--- config.mk ---
export PLATFORM = ihp-sg13g2
export DESIGN_NAME = serial_frame_rx
export DESIGN_NICKNAME = d
export VERILOG_FILES = /design/src/rtl/serial_frame_rx.sv
export SDC_FILE = /design/constraint.sdc
export NUM_CORES = 1
export LEC_CHECK = 0
export BUFFER_PORTS_ARGS = -buffer_cell sg13g2_buf_2
export CAP_MARGIN = 5
export CORE_ASPECT_RATIO = 0.75
export CORE_UTILIZATION = 30
export DETAILED_ROUTE_END_ITERATION = 8
export HOLD_SLACK_MARGIN = 0.12
export MAX_ROUTING_LAYER = Metal4
export PLACE_DENSITY = 0.51
export SETUP_SLACK_MARGIN = 0.15
export SKIP_CTS_REPAIR_TIMING = 1
export SLEW_MARGIN = 20
export SYNTH_ARGS = -nofsm -noshare
export SYNTH_HDL_FRONTEND = slang
export SYNTH_SLANG_ARGS = --single-unit
export TNS_END_PERCENT = 100
--- constraint.sdc ---
create_clock -name clk -period 1.3 [get_ports clk]
set_input_delay 0.26 -clock clk [delete_from_list [all_inputs] [get_ports clk]]
set_output_delay 0.26 -clock clk [all_outputs]
set_load 0.03 [all_outputs]
--- src/rtl/serial_frame_rx.sv ---
// serial_frame_rx
//   Serial frame receiver. Hunts for a fixed sync word in a registered
//   serial bit stream, deserialises the following DATA_W-bit word MSB-first,
//   presents it on data_out with a one-cycle data_valid strobe and counts
//   completed frames.
//
//   Optional feature macro: SERIAL_FRAME_PARITY_EN
//     defined   : one even-parity bit follows the data word; parity_err port
//     undefined : frame is sync + data only; no parity_err port
//
// Ports
//   clk        in   single clock, rising edge
//   reset      in   asynchronous, active-high
//   d_in       in   serial bit
//   d_valid    in   d_in is sampled only on edges where this is 1
//   data_out   out  [DATA_W] last complete data word, held until next frame
//   data_valid out  one-cycle pulse when data_out updates
//   sync_found out  one-cycle pulse when the sync word is matched
//   busy       out  high whenever the receiver is not hunting
//   frame_cnt  out  [8] completed frame count, wraps 255 -> 0
//   parity_err out  even-parity error of last frame (macro only)
//
// state   | meaning
// --------+------------------------------------------------------------
// HUNT    | shifting bits into the hunt register looking for the sync word
// COLLECT | shifting DATA_W data bits into the data register
// PARITY  | waiting for the parity bit (macro only)

module serial_frame_rx #(
   parameter int                DATA_W       = 8,
   parameter int                SYNC_W       = 4,
   parameter logic [SYNC_W-1:0] SYNC_PATTERN = 4'b1011
) (
   input  logic              clk,
   input  logic              reset,
   input  logic              d_in,
   input  logic              d_valid,
   output logic [DATA_W-1:0] data_out,
   output logic              data_valid,
   output logic              sync_found,
   output logic              busy,
   output logic [7:0]        frame_cnt
`ifdef SERIAL_FRAME_PARITY_EN
   ,
   output logic              parity_err
`endif
);

   localparam int CNT_W  = $clog2(DATA_W);
   localparam int FILL_W = $clog2(SYNC_W + 1);

   typedef enum logic [1:0] {
      HUNT    = 2'd0,
      COLLECT = 2'd1
`ifdef SERIAL_FRAME_PARITY_EN
      ,
      PARITY  = 2'd2
`endif
   } state_t;

   state_t             state_q,      state_d;
   logic [SYNC_W-1:0]  hunt_sr_q,    hunt_sr_d;
   logic [FILL_W-1:0]  fill_q,       fill_d;
   logic [DATA_W-1:0]  data_sr_q,    data_sr_d;
   logic [CNT_W-1:0]   bit_cnt_q,    bit_cnt_d;
   logic [DATA_W-1:0]  data_out_q,   data_out_d;
   logic               data_valid_q, data_valid_d;
   logic               sync_found_q, sync_found_d;
   logic [7:0]         frame_cnt_q,  frame_cnt_d;
`ifdef SERIAL_FRAME_PARITY_EN
   logic               parity_err_q, parity_err_d;
`endif

   logic [SYNC_W-1:0]  hunt_next;
   logic [DATA_W-1:0]  data_next;
   logic               unused_msbs;

   // The oldest bit of each shift register falls off the end on the next
   // shift and is only ever observed through the shifted value.
   assign hunt_next   = {hunt_sr_q[SYNC_W-2:0], d_in};
   assign data_next   = {data_sr_q[DATA_W-2:0], d_in};
   assign unused_msbs = hunt_sr_q[SYNC_W-1] ^ data_sr_q[DATA_W-1];

   always_comb begin
      state_d      = state_q;
      hunt_sr_d    = hunt_sr_q;
      fill_d       = fill_q;
      data_sr_d    = data_sr_q;
      bit_cnt_d    = bit_cnt_q;
      data_out_d   = data_out_q;
      data_valid_d = 1'b0;
      sync_found_d = 1'b0;
      frame_cnt_d  = frame_cnt_q;
`ifdef SERIAL_FRAME_PARITY_EN
      parity_err_d = parity_err_q;
`endif
      if (d_valid) begin
         case (state_q)
            HUNT: begin
               if ((fill_q >= FILL_W'(SYNC_W - 1)) && (hunt_next == SYNC_PATTERN)) begin
                  // Clear the hunt history on the way out so the next hunt
                  // starts empty and data bits never feed a match.
                  state_d      = COLLECT;
                  hunt_sr_d    = '0;
                  fill_d       = '0;
                  bit_cnt_d    = '0;
                  sync_found_d = 1'b1;
               end else begin
                  hunt_sr_d = hunt_next;
                  if (fill_q != FILL_W'(SYNC_W)) begin
                     fill_d = fill_q + 1'b1;
                  end
               end
            end
            COLLECT: begin
               data_sr_d = data_next;
               bit_cnt_d = bit_cnt_q + 1'b1;
               if (bit_cnt_q == CNT_W'(DATA_W - 1)) begin
                  bit_cnt_d = '0;
`ifdef SERIAL_FRAME_PARITY_EN
                  state_d   = PARITY;
`else
                  state_d      = HUNT;
                  data_out_d   = data_next;
                  data_valid_d = 1'b1;
                  frame_cnt_d  = frame_cnt_q + 8'd1;
`endif
               end
            end
`ifdef SERIAL_FRAME_PARITY_EN
            PARITY: begin
               state_d      = HUNT;
               data_out_d   = data_sr_q;
               data_valid_d = 1'b1;
               parity_err_d = ^{data_sr_q, d_in};
               frame_cnt_d  = frame_cnt_q + 8'd1;
            end
`endif
            default: begin
               state_d = HUNT;
            end
         endcase
      end
   end

   always_ff @(posedge clk or posedge reset) begin
      if (reset) begin
         state_q      <= HUNT;
         hunt_sr_q    <= '0;
         fill_q       <= '0;
         data_sr_q    <= '0;
         bit_cnt_q    <= '0;
         data_out_q   <= '0;
         data_valid_q <= 1'b0;
         sync_found_q <= 1'b0;
         frame_cnt_q  <= '0;
`ifdef SERIAL_FRAME_PARITY_EN
         parity_err_q <= 1'b0;
`endif
      end else begin
         state_q      <= state_d;
         hunt_sr_q    <= hunt_sr_d;
         fill_q       <= fill_d;
         data_sr_q    <= data_sr_d;
         bit_cnt_q    <= bit_cnt_d;
         data_out_q   <= data_out_d;
         data_valid_q <= data_valid_d;
         sync_found_q <= sync_found_d;
         frame_cnt_q  <= frame_cnt_d;
`ifdef SERIAL_FRAME_PARITY_EN
         parity_err_q <= parity_err_d;
`endif
      end
   end

   assign data_out   = data_out_q;
   assign data_valid = data_valid_q;
   assign sync_found = sync_found_q;
   assign busy       = (state_q != HUNT);
   assign frame_cnt  = frame_cnt_q;
`ifdef SERIAL_FRAME_PARITY_EN
   assign parity_err = parity_err_q;
`endif

endmodule

Word-level counts from Yosys, hierarchy flattened
Cells that the tools add are included.

$add $sub $neg: 3. $mul: 0. Div/mod/pow operators: 0. Order comparisons: 1. Equality and inequality tests: 6. Shift operators: 0. Muxes and demuxes: 15. Bitwise gates (word level): 0. Reduce and logical (&&, ||, !) cells: 11.

Operators with widths (number): two-way mux 3 bit (5); AND reduction 3 bit (4); adder 8 x 1 -> 8 bit (second input constant) (1); adder 3 x 1 -> 3 bit (second input constant) (2); two-way mux 1 bit (6); one-hot mux 3 bit (2 select lines) (1); nonzero test 2 bit (3); == test 4 bit (second input constant) (1); two-way mux 2 bit (2); inequality test 2 bit (second input constant) (2); one-hot mux 2 bit (2 select lines) (1); AND reduction 2 bit (2); == test 3 bit (second input constant) (1); >= comparator 3 x 2 -> 1 bit (second input constant) (1); inequality test 3 bit (second input constant) (1); == test 2 x 1 -> 1 bit (second input constant) (1); logical NOT 2 bit (1); logical AND 1 bit (1).

Flip-flop bits (word level): 36. Bits in latches: 0. Memory bits (writable): 0. Memory bits (read-only): 0. Input bits: 4. Logic and storage cells: 45. Memories kept: 0.

Logic depth before layout (Yosys ltp)
Gate-level depths: netlist of the first run.

Word-level depth: 5. Gate-level depth with buffers: 7. Gate-level depth less buffers: 5.

Worst setup path after synthesis of the first run
No wires, ideal clock.

Kind: register to register. Start point: register state_q[0]. End point: register frame_cnt_q[2] (netlist: frame_cnt[2]). Setup time: 126 ps. Data arrival time: 948 ps. Setup slack: 225 ps. Cell stages (with the launch flop): 7. Buffers on the path: 1. Period minus slack after synthesis: 1075 ps. Cell sequence: dfrbpq_1 -> nand4_1 -> or2_1 -> buf_8 -> inv_8 -> nand3_1 -> xnor2_1.

Longest elaborated chain between the ends: 2.

Ends and longest elaborated chain: start, declared (line 61) `state_t state_q, state_d;`; start signal, assigned (line 161) `state_q <= state_d;`; == test 2 x 1 -> 1 bit (line 98) `case (state_q)`; AND reduction 3 bit (no line); end signal, assigned (line 169) `frame_cnt_q <= frame_cnt_d;`; end, declared (line 69) `logic [7:0] frame_cnt_q, frame_cnt_d;`.

Every way passes these cells. A chain may end at the register's enable or synchronous reset.

Final worst setup path of the first run
Start point: register bit_cnt_q[1]. End point: register frame_cnt_q[7] (netlist: frame_cnt[7]).

Longest elaborated chain between the ends: 2.

Ends and longest elaborated chain: start, declared (line 65) `logic [CNT_W-1:0] bit_cnt_q, bit_cnt_d;`; start signal, assigned (line 165) `bit_cnt_q <= bit_cnt_d;`; == test 3 bit (line 118) `if (bit_cnt_q == CNT_W'(DATA_W - 1)) begin`; AND reduction 3 bit (no line).

Every way passes these cells.

==> flow_summary.toml, run 1 <==
[yosys]
syn_area_per_cell_um2 = 22.82
synthTopCellsByArea = "dfrbpq_1, mux2_1, nand2_1"
yosysMostFrequentCell = "dfrbpq_1"
ys_ff_latch = 35
yosysTopAreaCell = "dfrbpq_1"
syn_inst = 118
yosysWarnings = 1
synth.net_count = 122
synthesis.area_um2 = 2693
netlist-cell-type-count = 21
synth_commonest_cells = "dfrbpq_1, mux2_1, nand2_1"
synth_top_area_share_pct = 63.68
synth-main-ff-cell = "dfrbpq_1"
synth-seq-area-share_pct = 63.68

[timing]
fin_ws_ps = 287.9
skew_ps = 5.128
fin_crit_sh_pct = 77.85
drv_fanout = 0
min_period_ps = 1012
hold_slack_ps = 240.9
max_freq_ghz = 0.9880
final_max_slew_viol_count = 0
setup_viol = 0
hold_viol = 0
rsz0062_at_grt = "no"
worstMarginPinSlew_ps = 222.1
slew-limit-headroom_pct = 91.14
fin_setup_tns_ps = 0

[grt]
antenna_found_initial = 0
grt_pass1_vias = 999
grt_overflow_total = 0
grt_pass1_wl_mm = 6.422
grt_usage_pct = 4.898
grt_max_degree = 9

[worst_setup_path]
start_kind = "flip-flop"
endpoint = "frame_cnt[7]"
critPathSlowestCell = "dfrbpq_1"
cp-startpoint = "bit_cnt_q[1]"
cp_cell_sequence = "nand4_1, buf_1, nor3_1, nand3_1, xnor2_1"
cp_num_cells = 5
r2r-end = "frame_cnt[7]"
worst_r2r_path_depth = 5
cp.required_ps = 1410
cp_num_buf_inv = 1
crit_arrival_ps = 1120
r2r-start = "bit_cnt_q[1]"
crit_path_end_kind = "flip-flop"
crit_fanout = 6
critPathKind = "reg -> reg"
r2r_slack_ps = 290
cp_slowest_stage_delay_ps = 230
crit_family = "simple AND/OR/NAND/NOR gates"

[die]
io_pins = 23
die_x_um = 144.4
die_y_um = 117.0
coreArea_um2 = 8649
die-area_um2 = 16900
start_util_pct = 31.13
rows = 21
taps = 0

[cts]
cts_buffers = 9
cts_buffer_depth = 2
root_buffer = "buf_4"
clk_latency_ps = 220
cts_htree_levels = 3
cts_tree = "done"
cts.sink_count = 35
clkTransAtPathRegs_ps = 40

[finish]
fin_nets = 164
drive_gt1_share_pct = 21.47
post-route-util_pct = 35.77
postLayoutCellArea_um2 = 3094
stdcell_count = 163
syn2layout_area_growth_pct = 14.89
fill_cells = 544
diodes = 0

[pwr]
leakagePower_nw = 363.8
finalPower_mw = 3.228
netSwitchingPower_uw = 725.3
p_clk_share_pct = 16.0
comb_power_share_pct = 19.1
p_sw_share_pct = 22.47
internal-power_mw = 2.502
p_per_area_nw_per_um2 = 1043
p_seq_share_pct = 64.9
irDropWorstVdd_mv = 4.931

[placement]
dp_cells = 149
dpl_worst_slack_ps = 198.7
hpwl_mm = 2.948
routabilityCongestion = 0.5469
io_buffers = 22
placed_cell_area_um2 = 2936

[detailed_routing]
drc = 0
via_per_inst = 5.724
first_pass_iters = 3
vias = 933
drtIter0Drc = 52
drtAntennaViolNets = 0
routed_wl_mm = 3.940
wl_per_cell_um = 24.17

[job]
maxCapViolCount = 0

[status]
status = "finished, final reports clean"

[min_path]
hold_class = "in -> reg"
state kept, by name, indices dropped and copies added, names as in the netlist:
register    flops
bit_cnt_q       3
hunt_sr_q       3
data_valid      1
frame_cnt       8
data_sr_q       7
data_out        8
state_q         1
fill_q          3
sync_found      1
layout by cell type (no fill, tap or decap):
cell | synthesis | layout
a21o_1 | 6 | 6
a21oi_1 | 4 | 4
a22oi_1 | 1 | 1
and2_1 | 4 | 4
buf_1 | 0 | 8
buf_2 | 0 | 24
buf_4 | 0 | 10
dfrbpq_1 | 35 | 35
inv_1 | 4 | 9
inv_8 | 1 | 1
mux2_1 | 17 | 17
nand2_1 | 12 | 12
nand2b_1 | 3 | 3
nand3_1 | 3 | 3
nand3b_1 | 1 | 1
nand4_1 | 3 | 3
nor2_1 | 4 | 4
nor2b_1 | 1 | 1
nor3_1 | 3 | 3
o21ai_1 | 5 | 5
or2_1 | 1 | 1
xnor2_1 | 6 | 6
xor2_1 | 2 | 2
layout make-up:
class                           instances  area [µm²]  area share, %
Multi-Input combinational cell         76       890.9          28.80
Inverter                                5       39.92          1.290
Sequential cell                        35        1715          55.43
Clock buffer                            9       130.6          4.223
Clock inverter                          5       27.22         0.8798
Timing Repair Buffer                   33       290.3          9.384
how the worst min path moves through the flow:
stage	cells past startpoint	endpoint	slack [ps]	start
CTS	3	hunt_sr_q[0]	240	d_in
global route	2	data_sr_q[0]	230	d_in
detailed placement	1	frame_cnt[7]	270	frame_cnt[7]
global placement	1	frame_cnt[7]	270	frame_cnt[7]
floorplan	2	hunt_sr_q[1]	270	hunt_sr_q[1]
finish	3	hunt_sr_q[0]	240	d_in
cells by family (layout without fill, tap and decap cells):
group	count (synthesis)	in the layout	share of synthesized area, %
flip-flops	35	35	63.68
AND/OR/NAND/NOR	35	35	11.05
multiplexers	17	17	11.46
AO/OA/AOI/OAI	16	16	6.266
XOR/XNOR	8	8	4.313
buffers and inverters	7	52	3.235
per-layer routing:
metal	up-vias	GRT usage (%)	routed length, µm
Metal2	406	9.509	2320
Metal4	0	0	11
Metal3	4	5.109	1609
Metal5	-	-	0
Metal1	523	-	-
worst register-to-register path: cells and delay by family, from the launching register on:
kind / cells / stage delay (ps)
DFF: 1 / 230
xor gates and xnor gates: 1 / 100
buffers and inverters: 1 / 110
and+or+nand+nor: 3 / 460
power by group through the flow:
stage / Sequential [mW] / Combinational, mW / Clock, mW
after floorplan: 2.17 / 0.361 / 0
after global placement: 2.10 / 0.616 / 0
after detailed placement: 2.12 / 0.625 / 0
after CTS: 2.10 / 0.629 / 0.536
after global routing: 2.13 / 0.685 / 0.583
final: 2.09 / 0.618 / 0.516
Note: power is estimated with default switching activity, not from simulation.
==> inputs of run 2 (changes only) <==
PLACE_DENSITY = 0.53   (was 0.51)
clock period = 0.81 ns   (was 1.3 ns; I/O delays follow)
==> flow_summary.toml, run 2 (same netlist as run 1, synthesis figures left out) <==
[detailed_routing]
wl_metal2_mm = 3.046
metal4WireLength_um = 134
first_pass_iters = 4
drtAntennaViolNets = 0
drc = 0
wl_per_cell_um = 24.14
routed_wl_mm = 5.093
drtIter0Drc = 75
highest_layer = "Metal4"
via_per_inst = 5.379
wl_metal3_mm = 1.912
vias = 1135

[timing]
slew-limit-headroom_pct = 93.10
setup_viol = 26
fin_ws_ps = -135.2
rsz0062_at_grt = "yes"
drv_fanout = 0
worstMarginPinSlew_ps = 173.0
final_max_slew_viol_count = 0
fin_setup_tns_ps = -1604
hold_viol = 0
hold_slack_ps = 191.8
skew_ps = 3.536
fin_crit_sh_pct = 116.7
min_period_ps = 945.2
max_freq_ghz = 1.058

[finish]
postLayoutCellArea_um2 = 3950
layout_commonest_cell = "buf_1"
fin_nets = 212
diodes = 0
drive_gt1_share_pct = 38.39
multi_input_area_um2 = 950.7
register_area_um2 = 1745
fill_cells = 505
syn2layout_area_growth_pct = 46.70
layout_common_cells = "buf_1, buf_8, dfrbpq_1"

[cts]
cts.sink_count = 35
cts_buffers = 9
cts_tree = "done"
cts_htree_levels = 3
root_buffer = "buf_4"
clk_latency_ps = 220
cts_buffer_depth = 2
clkTransAtPathRegs_ps = 40

[worst_setup_path]
start_kind = "flip-flop"
r2r_slack_ps = -140
crit_fanout = 3
cp.required_ps = 920
endpoint = "frame_cnt[6]"
crit_path_end_kind = "flip-flop"
crit_arrival_ps = 1050
r2r-end = "frame_cnt[6]"
critPathKind = "reg -> reg"
r2r-start = "state_q[0]"
cp-startpoint = "state_q[0]"
worst_r2r_path_depth = 6

[grt]
grt_max_degree = 9
antenna_found_initial = 0
grt_overflow_total = 0
grt_pass1_vias = 1178
grt_usage_pct = 5.704
grt_pass1_wl_mm = 7.502

[pwr]
irDropWorstVdd_mv = 10.82
leakagePower_nw = 328.0
p_per_area_nw_per_um2 = 1533

[die]
start_util_pct = 31.13
io_pins = 23
die-area_um2 = 16900
die_x_um = 144.4
coreArea_um2 = 8649
die_y_um = 117.0
rows = 21
taps = 0

[job]
maxCapViolCount = 0

[status]
violations = "setup timing"
status = "finished with violations"

[placement]
hpwl_mm = 3.495
dpl_worst_slack_ps = -230.3
io_buffers = 22
placed_cell_area_um2 = 3133
routabilityCongestion = 0.5705

[min_path]
hold_class = "in -> async"
[run 2: report_power, final]
| group | total (mW) | internal, mW | switching, mW |
|---|---|---|---|
| clock network | 0.839 | 0.425 | 0.414 |
| logic | 1.88 | 1.11 | 0.775 |
| registers | 3.33 | 3.12 | 0.215 |
[run 2: worst min-delay path by stage]
stage	startpoint	to	cells after the start
global placement	frame_cnt[7]	frame_cnt[7]	1
detailed placement	frame_cnt[7]	frame_cnt[7]	1
finish	reset	bit_cnt_q[2]	2
CTS	reset	bit_cnt_q[2]	2
floorplan	d_in	hunt_sr_q[0]	2
global route	reset	bit_cnt_q[2]	2
[run 2: per-layer routing]
metal / vias up / track usage, %
Metal5: - / -
Metal1: 616 / -
Metal4: 0 / 0
Metal3: 22 / 5.804
Metal2: 497 / 11.27
[run 2: area by class of cell]
class / count / share of cell area [%]
clock buffer: 9 / 3.307
clock inverter: 5 / 0.6890
timing repair buffer: 81 / 26.69
inverter: 5 / 1.056
sequential: 35 / 44.19
multi-input combinational: 76 / 24.07
[run 2: critical path: stages, from the launching register on]
cell	delay (ps)
dfrbpq_2	190
nand4_1	140
buf_2	120
nor3_2	110
buf_1	100
nand2_1	70
xnor2_1	90
[run 2: through the flow]
step                      utilization [%]  total power [mW]  std cells
after floorplan                         -             4.104        118
after global placement              36.23             4.544        173
after detailed placement            36.23             4.619        173
after CTS                           38.05             5.469        187
after global routing                45.67             6.354        211
final                               45.67             6.056        211
==> inputs of run 3 (changes only) <==
CORE_UTILIZATION = 50   (was 30)
PLACE_DENSITY = 0.8   (was 0.53)
==> flow_summary.toml, run 3 (same netlist as run 1, synthesis figures left out) <==
[placement]
dpl_worst_slack_ps = -207.4
routabilityCongestion = 0.5748
dp_cells = 169
io_buffers = 22
hpwl_mm = 3.171

[timing]
rsz0062_at_grt = "yes"
fin_ws_ps = -222.8
min_period_ps = 1033
final_max_slew_viol_count = 0
fin_crit_sh_pct = 127.5
max_freq_ghz = 0.9683
drv_fanout = 0
slew-limit-headroom_pct = 91.94
hold_viol = 0
setup_viol = 35
fin_setup_tns_ps = -3948
worstMarginPinSlew_ps = 202.1
skew_ps = 10.16

[worst_setup_path]
cp_cell_sequence = "nand4_1, or2_2, buf_4, mux2_1"
critPathKind = "reg -> reg"
cp.required_ps = 910
cp_slowest_stage_delay_ps = 240
start_kind = "flip-flop"
crit_arrival_ps = 1130
crit_path_end_kind = "flip-flop"
crit_fanout = 5
critPathSlowestCell = "or2_2"

[cts]
cts_tree = "done"
cts_buffer_depth = 2
clkTransAtPathRegs_ps = 50
cts.sink_count = 35
clk_latency_ps = 230
root_buffer = "buf_4"
cts_htree_levels = 3
cts_buffers = 9

[die]
io_pins = 23
taps = 0
die_y_um = 98.55
rows = 16
start_util_pct = 53.00
coreArea_um2 = 5080
die-area_um2 = 11800
die_x_um = 119.7

[status]
status = "finished with violations"
violations = "setup timing"

[grt]
grt_pass1_vias = 1102
antenna_found_initial = 0
grt_pass1_wl_mm = 6.818
grt_usage_pct = 7.699
grt_max_degree = 9
grt_overflow_total = 0

[detailed_routing]
via_per_inst = 6.005
wl_metal3_mm = 2.182
first_pass_iters = 4
highest_layer = "Metal4"
drtIter0Drc = 131
drtAntennaViolNets = 0
metal4WireLength_um = 456
vias = 1255
wl_per_cell_um = 28.02
routed_wl_mm = 5.856
drc = 0
wl_metal2_mm = 3.218

[job]
maxCapViolCount = 0

[finish]
fin_nets = 210
drive_gt1_share_pct = 40.19
stdcell_count = 209
layout_commonest_cell = "buf_1"
multi_input_area_um2 = 954.4
diodes = 0
layout_common_cells = "buf_1, buf_8, dfrbpq_2"
syn2layout_area_growth_pct = 47.78
register_area_um2 = 1751
fill_cells = 164

[min_path]
hold_class = "in -> reg"

[pwr]
leakagePower_nw = 117.7
irDropWorstVdd_mv = 8.780
p_per_area_nw_per_um2 = 1555
-- run 3: cell count changes in the layout (fill, tap and decap cells not counted), sizes merged --
cell | previous run | this run
buf | 90 | 88
-- run 3: through the flow --
stage,instance area [µm²],power [mW],hold WS (ps),util (%)
after floorplan,2720,4.104,267.1,-
after global placement,3101,4.477,271.1,61.04
after detailed placement,3101,4.560,274.8,61.04
after CTS,3259,5.375,226.1,64.14
after global routing,3979,6.443,263.5,78.32
final,3979,6.188,262.7,78.32
-- run 3: path summary, 6_finish.rpt --
kind | start | end | slack (ps) | cells past startpoint
setup reg to reg | state_q[0] | data_out[0] | -220 | 4
min in group asynchronous | reset | frame_cnt[6] | 310 | 3
hold reg to reg | hunt_sr_q[0] | hunt_sr_q[1] | 330 | 2
setup / recovery | state_q[0] | data_out[0] | -220 | 4
hold / removal | d_in | hunt_sr_q[0] | 260 | 4
max in group asynchronous | reset | bit_cnt_q[2] | 360 | 3
-- run 3: final cells by class --
type / count / area share (%)
sequential: 35 / 44.00
timing repair buffer: 79 / 26.99
inverter: 5 / 1.049
clock inverter: 5 / 0.6840
clock buffer: 9 / 3.283
multi-input combinational: 76 / 23.99
-- run 3: routing by layer --
layer   up-vias  track usage (%)
Metal3       66            7.952
Metal1      610                -
Metal4        0          0.08251
Metal5        -                -
Metal2      579            14.98
-- run 3: report_power, final --
part | internal [mW] | switching (mW) | total, mW
Combinational | 1.12 | 0.850 | 1.97
Sequential | 3.13 | 0.242 | 3.37
Clock | 0.425 | 0.425 | 0.851
-- run 3: worst max-delay path: cells and delay by family (launching register included) --
family / cells / cell delay, ps
flops: 1 / 200
mux: 1 / 150
buf+inv: 1 / 120
simple gates: 2 / 440
